This design was run with a modified .lib file in place of the original IHP SG13G2 PDK's. Gate delays, capacitances and power were changed (see the excerpt below), so these are not the results of the original IHP SG13G2. The PDK's .lef, .gds and wire RC files are unchanged.

===== src/rtl/dmem_arbiter.sv =====
// Two-port arbiter/sequencer in front of the single-port data memory.
// Optional feature: define DMEM_ARB_RR_EN for round-robin contention, otherwise port 0 has fixed priority.
`timescale 1ns/1ps

module dmem_arbiter #(
  parameter int size    = 32,
  parameter int MemSize = 32
) (
  input  logic            clk,
  input  logic            rst_n,
  input  logic            req0,
  input  logic            we0,
  input  logic [size-1:0] addr0,
  input  logic [size-1:0] wdata0,
  input  logic            req1,
  input  logic            we1,
  input  logic [size-1:0] addr1,
  input  logic [size-1:0] wdata1,
  output logic            ack0,
  output logic [size-1:0] rdata0,
  output logic            err0,
  output logic            ack1,
  output logic [size-1:0] rdata1,
  output logic            err1,
  output logic [size-1:0] mem_address,
  output logic            mem_read,
  output logic            mem_write,
  output logic [size-1:0] mem_write_data,
  input  logic [size-1:0] mem_read_data,
  output logic            busy,
  output logic            owner
);

  typedef enum logic [1:0] {IDLE, ISSUE, DONE} state_t;

  // One extra bit so MemSize == 2**size stays representable.
  localparam logic [size:0] MEM_LIMIT = (size+1)'(MemSize);

  state_t          state_q;
  logic            owner_q, cmd_we_q, cmd_err_q, busy_q;
  logic            mem_read_q, mem_write_q;
  logic            ack0_q, ack1_q, err0_q, err1_q;
  logic [size-1:0] mem_address_q, mem_write_data_q, rdata0_q, rdata1_q;

  logic            grant_d;
  logic            win_we_d;
  logic            win_legal_d;
  logic [size-1:0] win_addr_d, win_wdata_d;

  always_comb begin
    // NOTE: every always_comb output gets a default first so no path can infer a latch.
    grant_d     = 1'b0;
`ifdef DMEM_ARB_RR_EN
    grant_d     = req1 & (~req0 | ~owner_q);
`else
    grant_d     = req1 & ~req0;
`endif
    win_we_d    = grant_d ? we1    : we0;
    win_addr_d  = grant_d ? addr1  : addr0;
    win_wdata_d = grant_d ? wdata1 : wdata0;
    win_legal_d = {1'b0, win_addr_d} < MEM_LIMIT;
  end

  always_ff @(posedge clk or negedge rst_n) begin
    if (!rst_n) begin
      state_q          <= IDLE;
      owner_q          <= 1'b1;
      cmd_we_q         <= 1'b0;
      cmd_err_q        <= 1'b0;
      busy_q           <= 1'b0;
      mem_read_q       <= 1'b0;
      mem_write_q      <= 1'b0;
      mem_address_q    <= '0;
      mem_write_data_q <= '0;
      ack0_q           <= 1'b0;
      ack1_q           <= 1'b0;
      err0_q           <= 1'b0;
      err1_q           <= 1'b0;
      rdata0_q         <= '0;
      rdata1_q         <= '0;
    end else begin
      // NOTE: non-blocking defaults here are overridden by later assignments in the same edge;
      // acks and errs therefore fall back to 0 on every cycle except the one after DONE.
      ack0_q <= 1'b0;
      ack1_q <= 1'b0;
      err0_q <= 1'b0;
      err1_q <= 1'b0;
      case (state_q)
        IDLE: begin
          if (req0 || req1) begin
            owner_q          <= grant_d;
            cmd_we_q         <= win_we_d;
            cmd_err_q        <= ~win_legal_d;
            mem_address_q    <= win_addr_d;
            mem_write_data_q <= win_wdata_d;
            mem_write_q      <= win_we_d & win_legal_d;
            mem_read_q       <= ~win_we_d & win_legal_d;
            busy_q           <= 1'b1;
            state_q          <= ISSUE;
          end
        end
        ISSUE: begin
          mem_read_q  <= 1'b0;
          mem_write_q <= 1'b0;
          busy_q      <= 1'b1;
          state_q     <= DONE;
        end
        DONE: begin
          // The memory registered its read data on the strobe edge; capture it now.
          if (owner_q) begin
            ack1_q   <= 1'b1;
            err1_q   <= cmd_err_q;
            rdata1_q <= (cmd_we_q || cmd_err_q) ? '0 : mem_read_data;
          end else begin
            ack0_q   <= 1'b1;
            err0_q   <= cmd_err_q;
            rdata0_q <= (cmd_we_q || cmd_err_q) ? '0 : mem_read_data;
          end
          busy_q  <= 1'b0;
          state_q <= IDLE;
        end
        default: begin
          mem_read_q  <= 1'b0;
          mem_write_q <= 1'b0;
          busy_q      <= 1'b0;
          state_q     <= IDLE;
        end
      endcase
    end
  end

  assign ack0           = ack0_q;
  assign ack1           = ack1_q;
  assign err0           = err0_q;
  assign err1           = err1_q;
  assign rdata0         = rdata0_q;
  assign rdata1         = rdata1_q;
  assign mem_address    = mem_address_q;
  assign mem_read       = mem_read_q;
  assign mem_write      = mem_write_q;
  assign mem_write_data = mem_write_data_q;
  assign busy           = busy_q;
  assign owner          = owner_q;

endmodule

===== config.mk =====
export PLATFORM = ihp-sg13g2
export DESIGN_NAME = dmem_arbiter
export DESIGN_NICKNAME = d
export VERILOG_FILES = /design/src/rtl/dmem_arbiter.sv
export SDC_FILE = /design/constraint.sdc
export NUM_CORES = 1
export LEC_CHECK = 0
export BUFFER_PORTS_ARGS = -buffer_cell sg13g2_buf_2
export CORE_MARGIN = 18
export CORE_UTILIZATION = 49
export DETAILED_ROUTE_END_ITERATION = 10
export HOLD_SLACK_MARGIN = 0.08
export LIB_FILES = /design/modified/sg13g2_stdcell_typ_1p20V_25C.lib
export PLACE_DENSITY = 0.91
export SKIP_LAST_GASP = 1
export SLEW_MARGIN = 20
export SYNTH_ARGS = -nofsm -noshare
export SYNTH_HDL_FRONTEND = slang
export SYNTH_SLANG_ARGS = --single-unit

===== constraint.sdc =====
create_clock -name clk -period 0.85 [get_ports clk]
set_input_delay 0.0425 -clock clk [delete_from_list [all_inputs] [get_ports clk]]
set_output_delay 0.0425 -clock clk [all_outputs]
set_load 0.05 [all_outputs]

===== ihp-sg13g2_excerpts/config.mk =====
# From ihp-sg13g2/config.mk (excerpt)
# A value set with ?= is a default, which the design's own settings replace.
export DONT_USE_CELLS += \
sg13g2_lgcp_1 \
sg13g2_sighold \
sg13g2_slgcp_1 \
sg13g2_dfrbp_2
export IO_PLACER_V ?= Metal2
export IO_PLACER_H ?= Metal3
export MIN_ROUTING_LAYER    ?= Metal2
export MAX_ROUTING_LAYER    ?= Metal5

===== ihp-sg13g2_excerpts/tech.lef =====
# From ihp-sg13g2/lef/sg13g2_tech.lef (excerpt)
LAYER Metal1
  TYPE ROUTING ;
  DIRECTION HORIZONTAL ;
  PITCH 0.42 ;
  WIDTH 0.16 ;
END Metal1
LAYER Metal2
  TYPE ROUTING ;
  DIRECTION VERTICAL ;
  PITCH 0.48 ;
  WIDTH 0.20 ;
END Metal2
LAYER Metal3
  TYPE ROUTING ;
  DIRECTION HORIZONTAL ;
  PITCH 0.42 ;
  WIDTH 0.20 ;
END Metal3
LAYER Metal4
  TYPE ROUTING ;
  DIRECTION VERTICAL ;
  PITCH 0.48 ;
  WIDTH 0.20 ;
END Metal4
LAYER Metal5
  TYPE ROUTING ;
  DIRECTION HORIZONTAL ;
  PITCH 0.42 ;
  WIDTH 0.20 ;
END Metal5
# From ihp-sg13g2/lef/sg13g2_stdcell.lef (excerpt)
SITE CoreSite
  CLASS CORE ;
  SIZE 0.48 BY 3.78 ;
END CoreSite

===== ihp-sg13g2_excerpts/setRC.tcl =====
# From ihp-sg13g2/setRC.tcl (excerpt)
# kohm/um and pF/um, for estimates until the routed wires are extracted.
set_layer_rc -layer Metal2 -resistance 2.53519E-03 -capacitance 1.69121E-04
set_layer_rc -layer Metal3 -resistance 1.54329E-03 -capacitance 1.82832E-04
set_layer_rc -layer Metal4 -resistance 6.31424E-04 -capacitance 1.66454E-04
set_layer_rc -layer Metal5 -resistance 6.84051E-04 -capacitance 8.57431E-05
set_wire_rc -signal -resistance 2.07259E-03 -capacitance 1.73072E-04
set_wire_rc -clock -resistance 2.48603E-03 -capacitance 1.44812E-04

===== ihp-sg13g2_excerpts/modified/cells.lib =====
/* modified .lib (not the original values) */
/* An excerpt, not the whole library; the values are the modified ones that the flow read. Cells:
   for some kinds of gate, the type with the most instances after synthesis of the first run. Some
   cells of the worst setup path after synthesis of the first run are included. Delay tables are
   given for some arcs of that path, cut to the rows and columns near its slews and loads. The other
   tables are samples, cut to their first index points. Everything else is left out. */
/* /design/modified/sg13g2_stdcell_typ_1p20V_25C.lib (modified) */
library (sg13g2_stdcell_typ_1p20V_25C) {
  delay_model : table_lookup;
  capacitive_load_unit (1,pf);
  leakage_power_unit : "1pW";
  time_unit : "1ns";
  voltage_unit : "1V";
  nom_voltage : 1.2;
  power_lut_template (POWER_7x7ds1) {
    variable_1 : input_transition_time;
    variable_2 : total_output_net_capacitance;
  }
  lu_table_template (TIMING_DELAY_7x7ds1) {
    variable_1 : input_net_transition;
    variable_2 : total_output_net_capacitance;
  }
  power_lut_template (passive_POWER_7x1ds1) {
    variable_1 : input_transition_time;
  }
  cell (sg13g2_a21oi_1) {
    area : 9.072;
    cell_leakage_power : 82.4234;
    pin (Y) {
      direction : "output";
      function : "!((A1*A2)+B1)";
      timing () {
        related_pin : "A1";
        timing_sense : negative_unate;
        timing_type : combinational;
        cell_rise (TIMING_DELAY_7x7ds1) {
          index_1 ("0.0186, 0.0966, 0.174");
          index_2 ("0.001, 0.0234");
          values ( \
            "0.0333062, 0.126879", \
            "0.0515799, 0.149925", \
            "0.061583, 0.169301" \
          );
        }
      }
    }
    pin (A1) {
      direction : "input";
      capacitance : 0.00370712;
    }
    pin (A2) {
      direction : "input";
      capacitance : 0.00375087;
    }
    pin (B1) {
      direction : "input";
      capacitance : 0.0035403;
    }
  }
  cell (sg13g2_and4_1) {
    area : 14.5152;
    cell_leakage_power : 142.794;
    pin (X) {
      direction : "output";
      function : "(A*B*C*D)";
      timing () {
        related_pin : "A";
        timing_sense : positive_unate;
        timing_type : combinational;
        cell_rise (TIMING_DELAY_7x7ds1) {
          index_1 ("0.0186, 0.0966, 0.174");
          index_2 ("0.001, 0.0234");
          values ( \
            "0.125161, 0.216315", \
            "0.158246, 0.250154", \
            "0.185268, 0.278185" \
          );
        }
      }
    }
    pin (A) {
      direction : "input";
      capacitance : 0.00289112;
    }
    pin (B) {
      direction : "input";
      capacitance : 0.00304486;
    }
    pin (C) {
      direction : "input";
      capacitance : 0.00303925;
    }
    pin (D) {
      direction : "input";
      capacitance : 0.00304896;
    }
  }
  cell (sg13g2_buf_2) {
    area : 9.072;
    cell_leakage_power : 210.592;
    pin (X) {
      direction : "output";
      function : "A";
      timing () {
        related_pin : "A";
        timing_sense : positive_unate;
        timing_type : combinational;
        cell_fall (TIMING_DELAY_7x7ds1) {
          index_1 ("0.0186, 0.0966, 0.174");
          index_2 ("0.001, 0.0468");
          values ( \
            "0.0494486, 0.0992801", \
            "0.0788362, 0.129721", \
            "0.0981574, 0.150585" \
          );
        }
      }
    }
    pin (A) {
      direction : "input";
      capacitance : 0.00277642;
    }
  }
  cell (sg13g2_dfrbpq_1) {
    area : 48.9888;
    cell_leakage_power : 362.466;
    pin (Q) {
      direction : "output";
      function : "IQ";
      timing () {
        related_pin : "CLK";
        timing_sense : non_unate;
        timing_type : rising_edge;
        cell_fall (TIMING_DELAY_7x7ds1) {
          index_1 ("0.0186, 0.0966");
          index_2 ("0.001, 0.0234");
          values ( \
            "0.103371, 0.140109", \
            "0.128569, 0.165392" \
          );
        }
      }
    }
    pin (CLK) {
      direction : "input";
      capacitance : 0.0026035;
      internal_power () {
        rise_power (passive_POWER_7x1ds1) {
          index_1 ("0.0186, 0.0966");
          values ( \
            "0.012041, 0.0116199" \
          );
        }
      }
    }
    pin (D) {
      direction : "input";
      capacitance : 0.00133444;
    }
    pin (RESET_B) {
      direction : "input";
      capacitance : 0.00478146;
    }
    ff (IQ,IQN) {
      clear : "RESET_B'";
      clocked_on : "CLK";
      next_state : "D";
    }
  }
  cell (sg13g2_inv_1) {
    area : 5.4432;
    cell_leakage_power : 66.7834;
    pin (Y) {
      direction : "output";
      function : "!(A)";
      timing () {
        related_pin : "A";
        timing_sense : negative_unate;
        timing_type : combinational;
        cell_rise (TIMING_DELAY_7x7ds1) {
          index_1 ("0.0186, 0.0966");
          index_2 ("0.039, 0.0648");
          values ( \
            "0.139669, 0.217471", \
            "0.187853, 0.265907" \
          );
        }
      }
    }
    pin (A) {
      direction : "input";
      capacitance : 0.00295347;
    }
  }
  cell (sg13g2_mux2_1) {
    area : 18.144;
    cell_leakage_power : 379.362;
    pin (X) {
      direction : "output";
      function : "(!S*A0)+(S*A1)";
      timing () {
        related_pin : "A0";
        timing_sense : positive_unate;
        timing_type : combinational;
        cell_rise (TIMING_DELAY_7x7ds1) {
          index_1 ("0.0186, 0.0966");
          index_2 ("0.001, 0.0234, 0.039");
          values ( \
            "0.0692086, 0.131073, 0.169959", \
            "0.100319, 0.162475, 0.201445" \
          );
        }
      }
      internal_power () {
        related_pin : "S";
        rise_power (POWER_7x7ds1) {
          index_1 ("0.0186, 0.0966, 0.174");
          index_2 ("0.001, 0.0234");
          values ( \
            "0.00680758, 0.00709303", \
            "0.00673907, 0.00701005", \
            "0.00671567, 0.00693355" \
          );
        }
      }
    }
    pin (A0) {
      direction : "input";
      capacitance : 0.00266933;
    }
    pin (A1) {
      direction : "input";
      capacitance : 0.00276923;
    }
    pin (S) {
      direction : "input";
      capacitance : 0.0048483;
    }
  }
  cell (sg13g2_nand2_1) {
    area : 7.2576;
    cell_leakage_power : 64.184;
    pin (Y) {
      direction : "output";
      function : "!(A*B)";
      timing () {
        related_pin : "A";
        timing_sense : negative_unate;
        timing_type : combinational;
        cell_fall (TIMING_DELAY_7x7ds1) {
          index_1 ("0.174, 0.3294");
          index_2 ("0.001, 0.0234");
          values ( \
            "0.0526182, 0.160958", \
            "0.0666672, 0.205724" \
          );
        }
      }
      internal_power () {
        related_pin : "B";
        rise_power (POWER_7x7ds1) {
          index_1 ("0.0186, 0.0966");
          index_2 ("0.001, 0.0234");
          values ( \
            "0.00168797, 0.00181564", \
            "0.00155596, 0.00169785" \
          );
        }
      }
    }
    pin (A) {
      direction : "input";
      capacitance : 0.0034054;
    }
    pin (B) {
      direction : "input";
      capacitance : 0.00351418;
    }
  }
  cell (sg13g2_nor2_1) {
    area : 7.2576;
    cell_leakage_power : 66.3388;
    pin (Y) {
      direction : "output";
      function : "!(A+B)";
      timing () {
        related_pin : "A";
        timing_sense : negative_unate;
        timing_type : combinational;
        cell_rise (TIMING_DELAY_7x7ds1) {
          index_1 ("0.0186, 0.0966, 0.174");
          index_2 ("0.001, 0.0234");
          values ( \
            "0.0285246, 0.117584", \
            "0.0446152, 0.138747", \
            "0.0533582, 0.157213" \
          );
        }
      }
    }
    pin (A) {
      direction : "input";
      capacitance : 0.00297987;
    }
    pin (B) {
      direction : "input";
      capacitance : 0.00286068;
    }
  }
  cell (sg13g2_o21ai_1) {
    area : 9.072;
    cell_leakage_power : 115.242;
    pin (Y) {
      direction : "output";
      function : "!((A1+A2)*B1)";
      timing () {
        related_pin : "A1";
        timing_sense : negative_unate;
        timing_type : combinational;
        cell_rise (TIMING_DELAY_7x7ds1) {
          index_1 ("0.0186, 0.0966");
          index_2 ("0.001, 0.0234, 0.039");
          values ( \
            "0.051468, 0.172193, 0.254858", \
            "0.0734182, 0.197145, 0.280027" \
          );
        }
      }
    }
    pin (A1) {
      direction : "input";
      capacitance : 0.0030344;
    }
    pin (A2) {
      direction : "input";
      capacitance : 0.00300654;
    }
    pin (B1) {
      direction : "input";
      capacitance : 0.00288867;
    }
  }
}

(results with the modified .lib)
# Use of the excerpt's cells after synthesis of the first run

Instances and area:

| cell             | count | total area (µm²) |
|---|---|---|
| dfrbpq_1         | 140   | 6,858.4 |
| mux2_1           | 127   | 2,304.3 |
| nand2_1          | 102   | 740.3 |
| o21ai_1          | 67    | 607.8 |
| buf_2            | 19    | 172.4 |
| nor2_1           | 12    | 87.1 |
| inv_1            | 6     | 32.7 |
| a21oi_1          | 3     | 27.2 |
| and4_1           | 2     | 29.0 |
| other types (15) | 40    | 606.0 |
| all cells        | 518   | 11,465.2 |

# Slew, load and delay along the worst setup path after synthesis of the first run

No wires, ideal clock.

Kind: flip-flop to flip-flop
Clock arrival at the launching flip-flop: 0.0000 ns

Arcs:

| cell     | arc    | edges      | input transition (ns) | fanout | load (pF) | cell delay (ns) | output arrival (ns) |
|---|---|---|---|---|---|---|---|
| dfrbpq_1 | CLK->Q | rise->fall | 0.0000                | 3      | 0.0099    | 0.1119          | 0.1119 |
| inv_1    | A->Y   | fall->rise | 0.0268                | 2      | 0.0534    | 0.1883          | 0.3003 |
| nand2_1  | A->Y   | rise->fall | 0.2418                | 3      | 0.0075    | 0.0939          | 0.3941 |
| buf_2    | A->X   | fall->fall | 0.0727                | 10     | 0.0312    | 0.1031          | 0.4973 |
| buf_2    | A->X   | fall->fall | 0.0489                | 10     | 0.0320    | 0.0949          | 0.5922 |
| o21ai_1  | A1->Y  | fall->rise | 0.0495                | 1      | 0.0013    | 0.0619          | 0.6542 |

Data arrival time: 0.6542 ns
Required time: 0.7677 ns
Setup slack: 0.1136 ns

(results with the modified .lib)
==> results of run 1 <==
worst register-to-register path, stage delays in order (launching register included):
cell and delay (ns):
dfrbpq_1 0.14, nor2_2 0.06, nor2b_2 0.09, buf_8 0.08, buf_8 0.07, buf_2 0.11, mux2_1 0.18
layer usage:
metal / global-route usage / vias up
Metal1: - / 3009
Metal2: 0.374 / 3258
Metal3: 0.216 / 332
Metal4: 0.00751 / 2
Metal5: 0 / -
worst max path at each step:
| stage | start | to | slack (ns) |
|---|---|---|---|
| after floorplan | owner | rdata1[1] | 0.11 |
| after global placement | addr1[25] | mem_read | 0.02 |
| after detailed placement | addr1[25] | mem_read | 0.01 |
| after CTS | addr0[11] | mem_read | 0.005 |
| after global routing | addr0[25] | mem_read | -0.005 |
| final | addr0[11] | mem_read | 0.006 |
flip-flops by register name (all words and copies together), names as in the netlist:
name / count
mem_read: 1
state_q: 2
cmd_we_q: 1
busy: 1
rdata0: 32
mem_address: 32
err1: 1
err0: 1
owner: 1
rdata1: 32
ack0: 1
cmd_err_q: 1
mem_write: 1
ack1: 1
mem_write_data: 32
stage by stage:
step | instances | cell area, um^2 | total power [uW] | hold WS (ns)
floorplan | 518 | 11500 | 20100 | 0.107
global placement | 864 | 14700 | 23100 | 0.179
detailed placement | 864 | 14700 | 23300 | 0.182
CTS | 1091 | 19000 | 31700 | 0.0933
global route | 1071 | 18800 | 33200 | 0.0832
finish | 1071 | 18800 | 32300 | 0.0825
cells by family (layout without fill, tap and decap cells):
logic type | count (synthesis) | after routing
buffers and inverters | 39 | 592
flip-flops | 140 | 140
multiplexers | 128 | 128
AO/OA/AOI/OAI | 72 | 72
AND/OR/NAND/NOR | 139 | 139
cells in the mapped netlist:
| master | number |
|---|---|
| nor2_1 | 12 |
| inv_1 | 6 |
| a22oi_1 | 1 |
| buf_16 | 2 |
| nor2b_2 | 3 |
| nor4_1 | 5 |
| mux2_1 | 127 |
| nand2_1 | 102 |
| buf_8 | 3 |
| buf_4 | 2 |
| nor4_2 | 7 |
| nand3_1 | 1 |
| nor2_2 | 1 |
| a21oi_1 | 3 |
| nand4_1 | 1 |
| o21ai_1 | 67 |
| and4_1 | 2 |
| nor3_1 | 1 |
| nor2b_1 | 4 |
| mux2_2 | 1 |
| buf_1 | 7 |
| a21o_1 | 1 |
| buf_2 | 19 |
| dfrbpq_1 | 140 |
cell type report:
class / count / area [um^2] / area share
repair buffers: 525 / 6130 / 0.326
clock buffers: 61 / 1610 / 0.0858
multi-input cells: 339 / 4180 / 0.222
inverters: 6 / 32.7 / 0.00174
flip-flops and latches: 140 / 6860 / 0.365
power groups by stage:
| stage | Clock, uW | Combinational [uW] | Sequential [uW] |
|---|---|---|---|
| floorplan | 0 | 2440 | 17700 |
| CTS | 7890 | 9630 | 14200 |
| detailed placement | 0 | 9150 | 14200 |
| global placement | 0 | 8990 | 14100 |
| global route | 8280 | 10400 | 14500 |
| finish | 7950 | 10000 | 14400 |
timing repair:
item / in CTS / in global routing
hold endpoints to repair: 141 / 0
resized for setup: 0 / 19
setup endpoints to repair: 0 / 39
setup buffers: 0 / 6
hold buffers: 166 / 0
==> reports/results.tsv, run 1 <==
stage	metric	value	unit
synthesis	yosys_warnings	1	
timing	max_freq	1180	MHz
final_layout	area_delta_synth_final	64.1	%
setup_path	cp_num_cells	8	
setup_path	reg2reg_slack	0.05	ns
global_route	grt_use_total	0.144	
die	nWellTaps	0	
die	die_x	189	um
setup_path	reg2regPathDepth	6	
setup_path	arrival	1.04	ns
synthesis	synth_largest_area_cell	dfrbpq_1	
drt	wl_metal3	16.9	mm
synthesis	synth_xor_area_frac	0	
timing	slew_headroom	0.923	
placed_design	place_ws	0.0144	ns
drt	wl_per_cell	37.4	um
cts	numCtsBuffers	49	
synthesis	synth-compound-area-share	0.0574	
drt	drtIter0Drc	677	
final_layout	diodes	0	
pwr	internal_power	22200	uW
drt	drtAntennaViolNets	0	
die	initial_utilization	0.497	
setup_path	critical_path.cell_chain	dlygate4sd3_1, buf_2, nor4_2, and4_1, mux2_1, nand4_1, buf_2, o21ai_1	
synthesis	yosysUniqueCellTypes	24	
status	outcome	complete, but fails checks	
drt	dr.pass1.iters	4	
synthesis	synth_comb_area_leader	multiplexers	
hold_path	min_path_type	in -> reg	
synthesis	synthMuxAreaShare	0.203	
timing	finalSetupViolations	0	
cts	clkTransAtPathRegs	0.02	ns
drt	top_layer	Metal5	
setup_path	crit_path_start_kind	input port	
cts	htree_levels	5	
final_layout	drive_gt1_frac	0.367	
global_route	grt_start_max_net_pins	17	
pwr	clockPowerShare	0.246	
cts	ctsLongestPathBuffers	3	
drt	drc	0	
die	die_h	189	um
timing	finalMaxSlewViolations	0	
cts	root_buffer	buf_8	
hold_path	hold_path.startpoint	req0	
die	rows	40	
die	die-area	0.0357	mm^2
synthesis	yosys.area_share.simple	0.103	
die	core	0.0231	mm^2
placed_design	dp_hpwl	22.9	mm
pwr	leakage	0.521	uW
setup_path	rr_startpoint	state_q[0]	
placed_design	io_buffers	301	
final_layout	finalCoreUtilization	0.815	
synthesis	syn_nets	684	
setup_path	cp.required	1.05	ns
drt	vias_per_cell	6.16	
synthesis	synth_top_area_share	0.598	
synthesis	ys_ff_latch	140	
status	violations	fanout limit	
setup_path	crit_fanout	3	
synthesis	syn_area_per_cell	22.1	um^2
setup_path	r2r-end	mem_address[28]	
final_layout	nFillCells	703	
timing	post-route-period-util	0.993	
global_route	grt-ovfl-total	0	
cts	clk_latency	0.29	ns
hold_path	hold_depth	3	
timing	finalSetupTns	0	ns
pwr	p_sw	10100	uW
timing	tightest_slew	0.192	ns
setup_path	critPathBufInv	3	
pwr	switching_share	0.313	
timing	skew	0.00640	ns
global_route	grt_pass1_vias	6763	
setup_path	cp_top_family	buffers and inverters	
pwr	combPwrFrac	0.310	
setup_path	crit_type	in -> reg	
setup_path	cp_slowest_cell	dlygate4sd3_1	
setup_path	endpoint_kind	register	
setup_path	critical-path-max-stage-delay	0.29	ns
placed_design	gp_congestion	0.627	
synthesis	syn-instance-count	518	
pwr	p_seq_frac	0.444	
die	io_pins	302	
drt	wl_metal4	2.32	mm
pwr	p_per_area	1720	mW/mm^2
final_layout	final_cell_mix	306 x buf_2, 152 x dlygate4sd3_1, 140 x dfrbpq_1	
synthesis	ys_top_cells_by_area	dfrbpq_1 60%, mux2_1 20%, nand2_1 6.5%, o21ai_1 5.3%, buf_2 1.5%	
setup_path	cpMostUsedCell	buf_2	
timing	hold_viol	0	
timing	fin_crit	0.844	ns
global_route	grt_pass1_wl	57.0	mm
drt	routed_wl	40.0	mm
final_layout	nNetsFinal	1227	
drt	metal2_length	20.7	mm
final_layout	final_common_cell	buf_2	
pwr	irDropWorstVdd	14.8	mV
cts	cts.sinks	140	
synthesis	syn_area	0.0115	mm^2
global_route	antenna_found_initial	0	
timing	worst_slack	0.00563	ns
drt	num_vias	6601	
hold_path	hold_path_end	busy	
synthesis	seq_area_frac_synth	0.598	
timing	drv_fanout	1	
flow_run	cap_violations	0	
cts	cts_tree	done	
Power figures use the tool's default switching activity.
==> run 2, diff against run 1 <==
--- a/config.mk
+++ b/config.mk
@@ -11,7 +11,7 @@
 export DETAILED_ROUTE_END_ITERATION = 10
 export HOLD_SLACK_MARGIN = 0.08
 export LIB_FILES = /design/modified/sg13g2_stdcell_typ_1p20V_25C.lib
-export PLACE_DENSITY = 0.91
+export PLACE_DENSITY_LB_ADDON = 0.1
 export SKIP_LAST_GASP = 1
 export SLEW_MARGIN = 20
 export SYNTH_ARGS = -nofsm -noshare
==> constraint.sdc (replaced) <==
create_clock -name clk -period 0.8 [get_ports clk]
set_input_delay 0.04 -clock clk [delete_from_list [all_inputs] [get_ports clk]]
set_output_delay 0.04 -clock clk [all_outputs]
set_load 0.05 [all_outputs]
(results with the modified .lib)
==> run 2 against run 1 <==
Compared with the run above:
- the run ends with fanout limit, setup timing unresolved
- register-to-register slack hardly changed
- global-route usage is 1.1 points lower
- sequential power is 5% higher
- routed wire length is 7.6% lower
- clock power is 6.0% higher
- design area is 2.8% higher
- via count is 0.70% lower
- hold slack better by 0.085 ns
- die area stayed put
- clock skew is 0.012 ns higher
- combinational power is 7% higher
==> reports/results.tsv, run 2 (synthesis gave the netlist of run 1 again) <==
stage	metric	value	unit	change
status	outcome	complete, but fails checks		
status	violations	fanout limit, setup timing		
drt	drtIter0Drc	532		-21%
cts	cts.sinks	140		unchanged
die	die_h	189	um	unchanged
timing	slew_headroom	0.915		-0.00817
final_layout	final_cell_mix	339 x buf_2, 176 x dlygate4sd3_1, 140 x dfrbpq_1		
final_layout	final_area	0.0193	mm^2	+2.8%
timing	finalSetupViolations	4		+4
die	nWellTaps	0		unchanged
final_layout	area_delta_synth_final	68.7	%	
timing	worst_slack	-0.0513	ns	-0.0569 ns
cts	cts_tree	done		
setup_path	reg2regPathDepth	7		+1
timing	rsz0062_at_grt	yes		
cts	root_buffer	buf_8		
timing	finalMaxSlewViolations	0		unchanged
drt	routed_wl	37.0	mm	-7.6%
placed_design	placed_area	0.0148	mm^2	+0.70%
pwr	p_seq_frac	0.442		-0.002
setup_path	cp_slowest_cell	dlygate4sd3_1		
timing	hold_viol	0		unchanged
pwr	irDropWorstVdd	21.5	mV	+45%
pwr	p_sw	10400	uW	+3.0%
final_layout	drive_gt1_frac	0.374		+0.00739
pwr	p_per_area	1770	mW/mm^2	+2.8%
global_route	antenna_found_initial	0		unchanged
hold_path	hold_depth	7		+4
setup_path	crit_type	in -> reg		
pwr	internal_power	23800	uW	+7.0%
pwr	switching_share	0.304		-0.00829
setup_path	arrival	1.05	ns	about the same
global_route	grt_pass1_wl	53.0	mm	-6.9%
pwr	clockPowerShare	0.246		about the same
global_route	grt_pass1_vias	6605		-2.3%
cts	clkTransAtPathRegs	0.02	ns	about the same
drt	vias_per_cell	5.80		-5.9%
drt	num_vias	6555		-0.70%
timing	tightest_slew	0.212	ns	+0.0205 ns
cts	htree_levels	5		unchanged
die	initial_utilization	0.497		unchanged
cts	clk_latency	0.30	ns	about the same
setup_path	endpoint_kind	register		
flow_run	cap_violations	0		unchanged
die	die-area	0.0357	mm^2	unchanged
setup_path	critical_path.cell_chain	dlygate4sd3_1, nor4_2, and4_1, mux2_1, nand4_1, buf_2, o21ai_1		
global_route	grt_use_total	0.133		-0.0112
final_layout	nNetsFinal	1286		+4.8%
drt	wl_per_cell	32.7	um	-12%
die	rows	40		unchanged
pwr	leakage	0.496	uW	-4.7%
pwr	combPwrFrac	0.312		+0.002
die	core	0.0231	mm^2	unchanged
placed_design	io_buffers	301		unchanged
placed_design	gp_congestion	0.632		+0.80%
final_layout	diodes	0		unchanged
cts	numCtsBuffers	49		unchanged
drt	drtAntennaViolNets	0		unchanged
setup_path	crit_fanout	3		unchanged
placed_design	dp_hpwl	23.6	mm	+3.2%
global_route	grt_start_max_net_pins	17		unchanged
timing	max_freq	1170	MHz	
drt	drc	0		unchanged
final_layout	nFillCells	687		-2.3%
timing	skew	0.0186	ns	+0.0122 ns
hold_path	min_path_type	in -> reg		
cts	ctsLongestPathBuffers	3		unchanged
setup_path	crit_path_start_kind	input port		
final_layout	final_common_cell	buf_2		
placed_design	place_ws	-0.0520	ns	-0.0664 ns
timing	fin_crit	0.851	ns	
die	die_x	189	um	unchanged
drt	dr.pass1.iters	5		+1
global_route	grt-ovfl-total	0		unchanged
timing	drv_fanout	1		unchanged
setup_path	cp.required	1.00	ns	-0.05 ns
timing	post-route-period-util	1.06		
setup_path	critical-path-max-stage-delay	0.32	ns	+0.03 ns
die	io_pins	302		unchanged
run 2: cell types whose count changed in the layout (fill, tap and decap cells not counted), moves of 2 or more:
cell           delta
buf_1            +21
buf_2            +33
buf_8             -6
dlygate4sd2_1    -14
dlygate4sd3_1    +24
nor4_1            -2
nor4_2            +2
run 2: area by class of cell:
cell class,count,area [um^2],share of cell area
Sequential cell,140,6860,0.355
Timing Repair Buffer,584,6640,0.343
Multi-Input combinational cell,339,4200,0.217
Inverter,6,32.7,0.00169
Clock buffer,61,1610,0.0834
run 2: what timing repair did:
action / CTS / global route
setup buffers: 0 / 3
resized for setup: 2 / 17
endpoints found under the setup margin: 9 / 60
pin swaps: 0 / 1
cloned: 0 / 0
hold buffers: 176 / 0
hold endpoints to repair: 154 / 0
run 2: worst max-delay path: cells and delay by family:
| family | cells | cell delay, ns |
|---|---|---|
| multiplexers | 1 | 0.13 |
| AO/OA/AOI/OAI | 1 | 0.07 |
| buffers and inverters | 2 | 0.41 |
| AND/OR/NAND/NOR | 3 | 0.40 |
run 2: stage by stage:
step / TNS [ns] / cells / hold slack (ns) / total power (uW) / utilization
2_1_floorplan: 0 / 518 / 0.105 / 21400 / -
3_3_place_gp: -0.00375 / 893 / 0.177 / 24700 / 0.640
3_5_place_dp: -0.211 / 893 / 0.181 / 24800 / 0.640
4_1_cts: 0 / 1130 / 0.102 / 33900 / 0.835
5_1_grt: -0.193 / 1130 / 0.155 / 35300 / 0.838
6_report: -0.117 / 1130 / 0.167 / 34200 / 0.838
run 2: routing by layer:
layer,vias up,global-route usage,wire [um]
Metal3,274,0.186,14700
Metal1,3136,-,-
Metal5,-,0,55
Metal2,3141,0.364,20500
Metal4,4,0.00451,1760
run 2: path summary, 6_finish.rpt:
kind,startpoint,to,slack [ns]
max,addr0[13],mem_write,-0.05
min,req0,mem_address[7],0.17
max reg2reg,state_q[1],mem_write,0.04
min reg2reg,rdata0[8],rdata0[8],0.19
max in group asynchronous,rst_n,mem_address[24],0.22
min in group asynchronous,rst_n,rdata0[1],0.33
run 2: power groups by stage:
stage	sequential, uW	clock [uW]	combinational, uW
2_1_floorplan	18800	0	2600
3_3_place_gp	15000	0	9650
3_5_place_dp	15100	0	9780
4_1_cts	15000	8400	10400
5_1_grt	15300	8810	11200
6_report	15100	8430	10700
==> run 3, diff against run 2 <==
--- a/config.mk
+++ b/config.mk
@@ -12,7 +12,7 @@
 export HOLD_SLACK_MARGIN = 0.08
 export LIB_FILES = /design/modified/sg13g2_stdcell_typ_1p20V_25C.lib
 export PLACE_DENSITY_LB_ADDON = 0.1
-export SKIP_LAST_GASP = 1
+export RECOVER_POWER = 25
 export SLEW_MARGIN = 20
 export SYNTH_ARGS = -nofsm -noshare
 export SYNTH_HDL_FRONTEND = slang
(results with the modified .lib)
==> run 3 against run 2 <==
Compared with the run above:
- the run still ends with fanout limit, setup timing unresolved
- combinational power about the same
- non-clock buffer count stayed put
- die area unchanged
- count of clock-buffer cells in the layout stayed put
- flip-flop and latch count stayed put
- cell count stayed put
- sequential power is essentially flat
- routed wire length about the same
- design area down 0.12%
- clock power about the same
- critical path type unchanged
- highest routed layer unchanged
==> reports/results.tsv, run 3 (synthesis gave the netlist of run 1 again) <==
stage	metric	value	unit	change
final_layout	area_delta_synth_final	68.5	%	
setup_path	rr_startpoint	state_q[1]		
setup_path	r2r-end	rdata1[16]		
setup_path	reg2regPathDepth	6		-1
die	initial_utilization	0.497		unchanged
timing	fin_crit	0.847	ns	-0.00462 ns
timing	max_freq	1180	MHz	+0.55%
cts	clkTransAtPathRegs	0.02	ns	about the same
final_layout	final_cells	1130		unchanged
die	rows	40		unchanged
die	die-area	0.0357	mm^2	unchanged
global_route	antenna_found_initial	0		unchanged
flow_run	cap_violations	0		unchanged
status	outcome	complete, but fails checks		
die	nWellTaps	0		unchanged
global_route	grt_pass1_vias	6605		unchanged
global_route	grt_use_total	0.133		unchanged
cts	cts.sinks	140		unchanged
setup_path	critical_path.cell_chain	dlygate4sd3_1, nor4_2, and4_1, mux2_1, nand4_1, buf_2, o21ai_1		
timing	tightest_slew	0.208	ns	-0.00473 ns
final_layout	finalCoreUtilization	0.837		-0.00102
setup_path	cp_slowest_cell	dlygate4sd3_1		
final_layout	nFillCells	689		+0.29%
timing	hold_viol	0		unchanged
cts	root_buffer	buf_8		
drt	wl_per_cell	32.7	um	about the same
final_layout	drive_gt1_frac	0.366		-0.00796
status	violations	fanout limit, setup timing		
hold_path	hold_depth	4		-3
setup_path	endpoint_kind	register		
final_layout	ff_latch_area	0.00686	mm^2	unchanged
timing	holdWs	0.164	ns	-0.00274 ns
cts	htree_levels	5		unchanged
setup_path	crit_fanout	3		unchanged
hold_path	hold_path.startpoint	wdata0[4]		
drt	drtAntennaViolNets	0		unchanged
final_layout	final_cell_mix	331 x buf_2, 175 x dlygate4sd3_1, 140 x dfrbpq_1		
cts	ctsLongestPathBuffers	3		unchanged
placed_design	io_buffers	301		unchanged
timing	worst_slack	-0.0467	ns	+0.00462 ns
final_layout	diodes	0		unchanged
timing	finalMaxSlewViolations	0		unchanged
pwr	leakage	0.497	uW	about the same
timing	drv_fanout	1		unchanged
cts	cts_tree	done		
drt	dr.pass1.iters	5		unchanged
drt	routed_wl	37.0	mm	about the same
die	die_x	189	um	unchanged
setup_path	crit_type	in -> reg		
timing	slew_headroom	0.917		+0.00189
placed_design	place_inst	893		unchanged
die	core	0.0231	mm^2	unchanged
setup_path	cp.required	1.00	ns	about the same
hold_path	hold_path_end	mem_write_data[4]		
global_route	grt-ovfl-total	0		unchanged
setup_path	reg2reg_slack	0.04	ns	about the same
pwr	irDropWorstVdd	21.5	mV	about the same
drt	vias_per_cell	5.83		+0.55%
cts	numCtsBuffers	49		unchanged
final_layout	final_common_cell	buf_2		
global_route	grt_start_max_net_pins	17		unchanged
die	io_pins	302		unchanged
drt	drtIter0Drc	539		+1.3%
setup_path	critical-path-max-stage-delay	0.32	ns	about the same
timing	skew	0.0186	ns	+0.0000165 ns
timing	post-route-period-util	1.06		-0.00577
die	die_h	189	um	unchanged
cts	clk_latency	0.30	ns	about the same
timing	rsz0062_at_grt	yes		
pwr	p_total	34200	uW	about the same
hold_path	min_path_type	in -> reg		
setup_path	crit_path_start_kind	input port		
global_route	grt_pass1_wl	53.0	mm	unchanged
drt	num_vias	6591		+0.55%
placed_design	gp_congestion	0.632		unchanged
drt	drc	0		unchanged
setup_path	arrival	1.05	ns	about the same
pwr	p_per_area	1770	mW/mm^2	+0.12%
final_layout	nNetsFinal	1286		unchanged
final_layout	multi_input_area	0.00420	mm^2	unchanged
timing	finalSetupViolations	4		unchanged
placed_design	dp_hpwl	23.6	mm	unchanged
## run 3: cell types whose count changed in the layout (fill, tap and decap cells not counted), sizes merged
cell         change
dlygate4sd2      +1
dlygate4sd3      -1
## run 3: stage by stage
step / setup WS, ns / area, um^2 / TNS (ns)
floorplan: 0.0636 / 11500 / 0
CTS: 0.00454 / 19300 / 0
global placement: -0.00243 / 14800 / -0.00375
global route: -0.0617 / 19300 / -0.180
detailed placement: -0.0520 / 14800 / -0.211
finish: -0.0467 / 19300 / -0.107
## run 3: worst max-delay path by stage
stage / from / end / slack, ns / cells past startpoint
after floorplan: owner / rdata1[1] / 0.06 / 5
after global placement: req0 / mem_write_data[12] / -0.002 / 7
after detailed placement: addr1[21] / mem_write / -0.05 / 6
after CTS: addr0[13] / mem_read / 0.005 / 7
after global routing: addr0[13] / mem_read / -0.06 / 7
final: addr0[13] / mem_write / -0.05 / 7
## run 3: where the power goes
group | switching (uW) | internal, uW
combinational | 6820 | 3850
sequential | 992 | 14100
clock | 2600 | 5820
total | 10400 | 23800
## run 3: metal layers
metal   share of wire  GRT usage  routed length [um]
Metal2           0.55      0.364               20500
Metal3           0.40      0.186               14700
Metal4          0.049    0.00451                1800
Metal5        0.00049          0                  18
## run 3: cell type report
cell class / instances / share of cell area
flip-flops and latches: 140 / 0.355
repair buffers: 584 / 0.342
multi-input cells: 339 / 0.217
clock buffers: 61 / 0.0835
inverters: 6 / 0.00169
## run 3: what timing repair did
| action | CTS | global route |
|---|---|---|
| setup buffers | 0 | 3 |
| resized for setup | 2 | 18 |
| pin swaps | 0 | 1 |
| hold endpoints to repair | 154 | 0 |
| setup endpoints to repair | 9 | 60 |
| hold buffers | 176 | 0 |
## run 3: critical path: cells and delay by family
kind                   cells  cell delay, ns
AND/OR/NAND/NOR            3            0.40
AO/OA/AOI/OAI              1            0.07
buffers and inverters      2            0.41
multiplexers               1            0.13
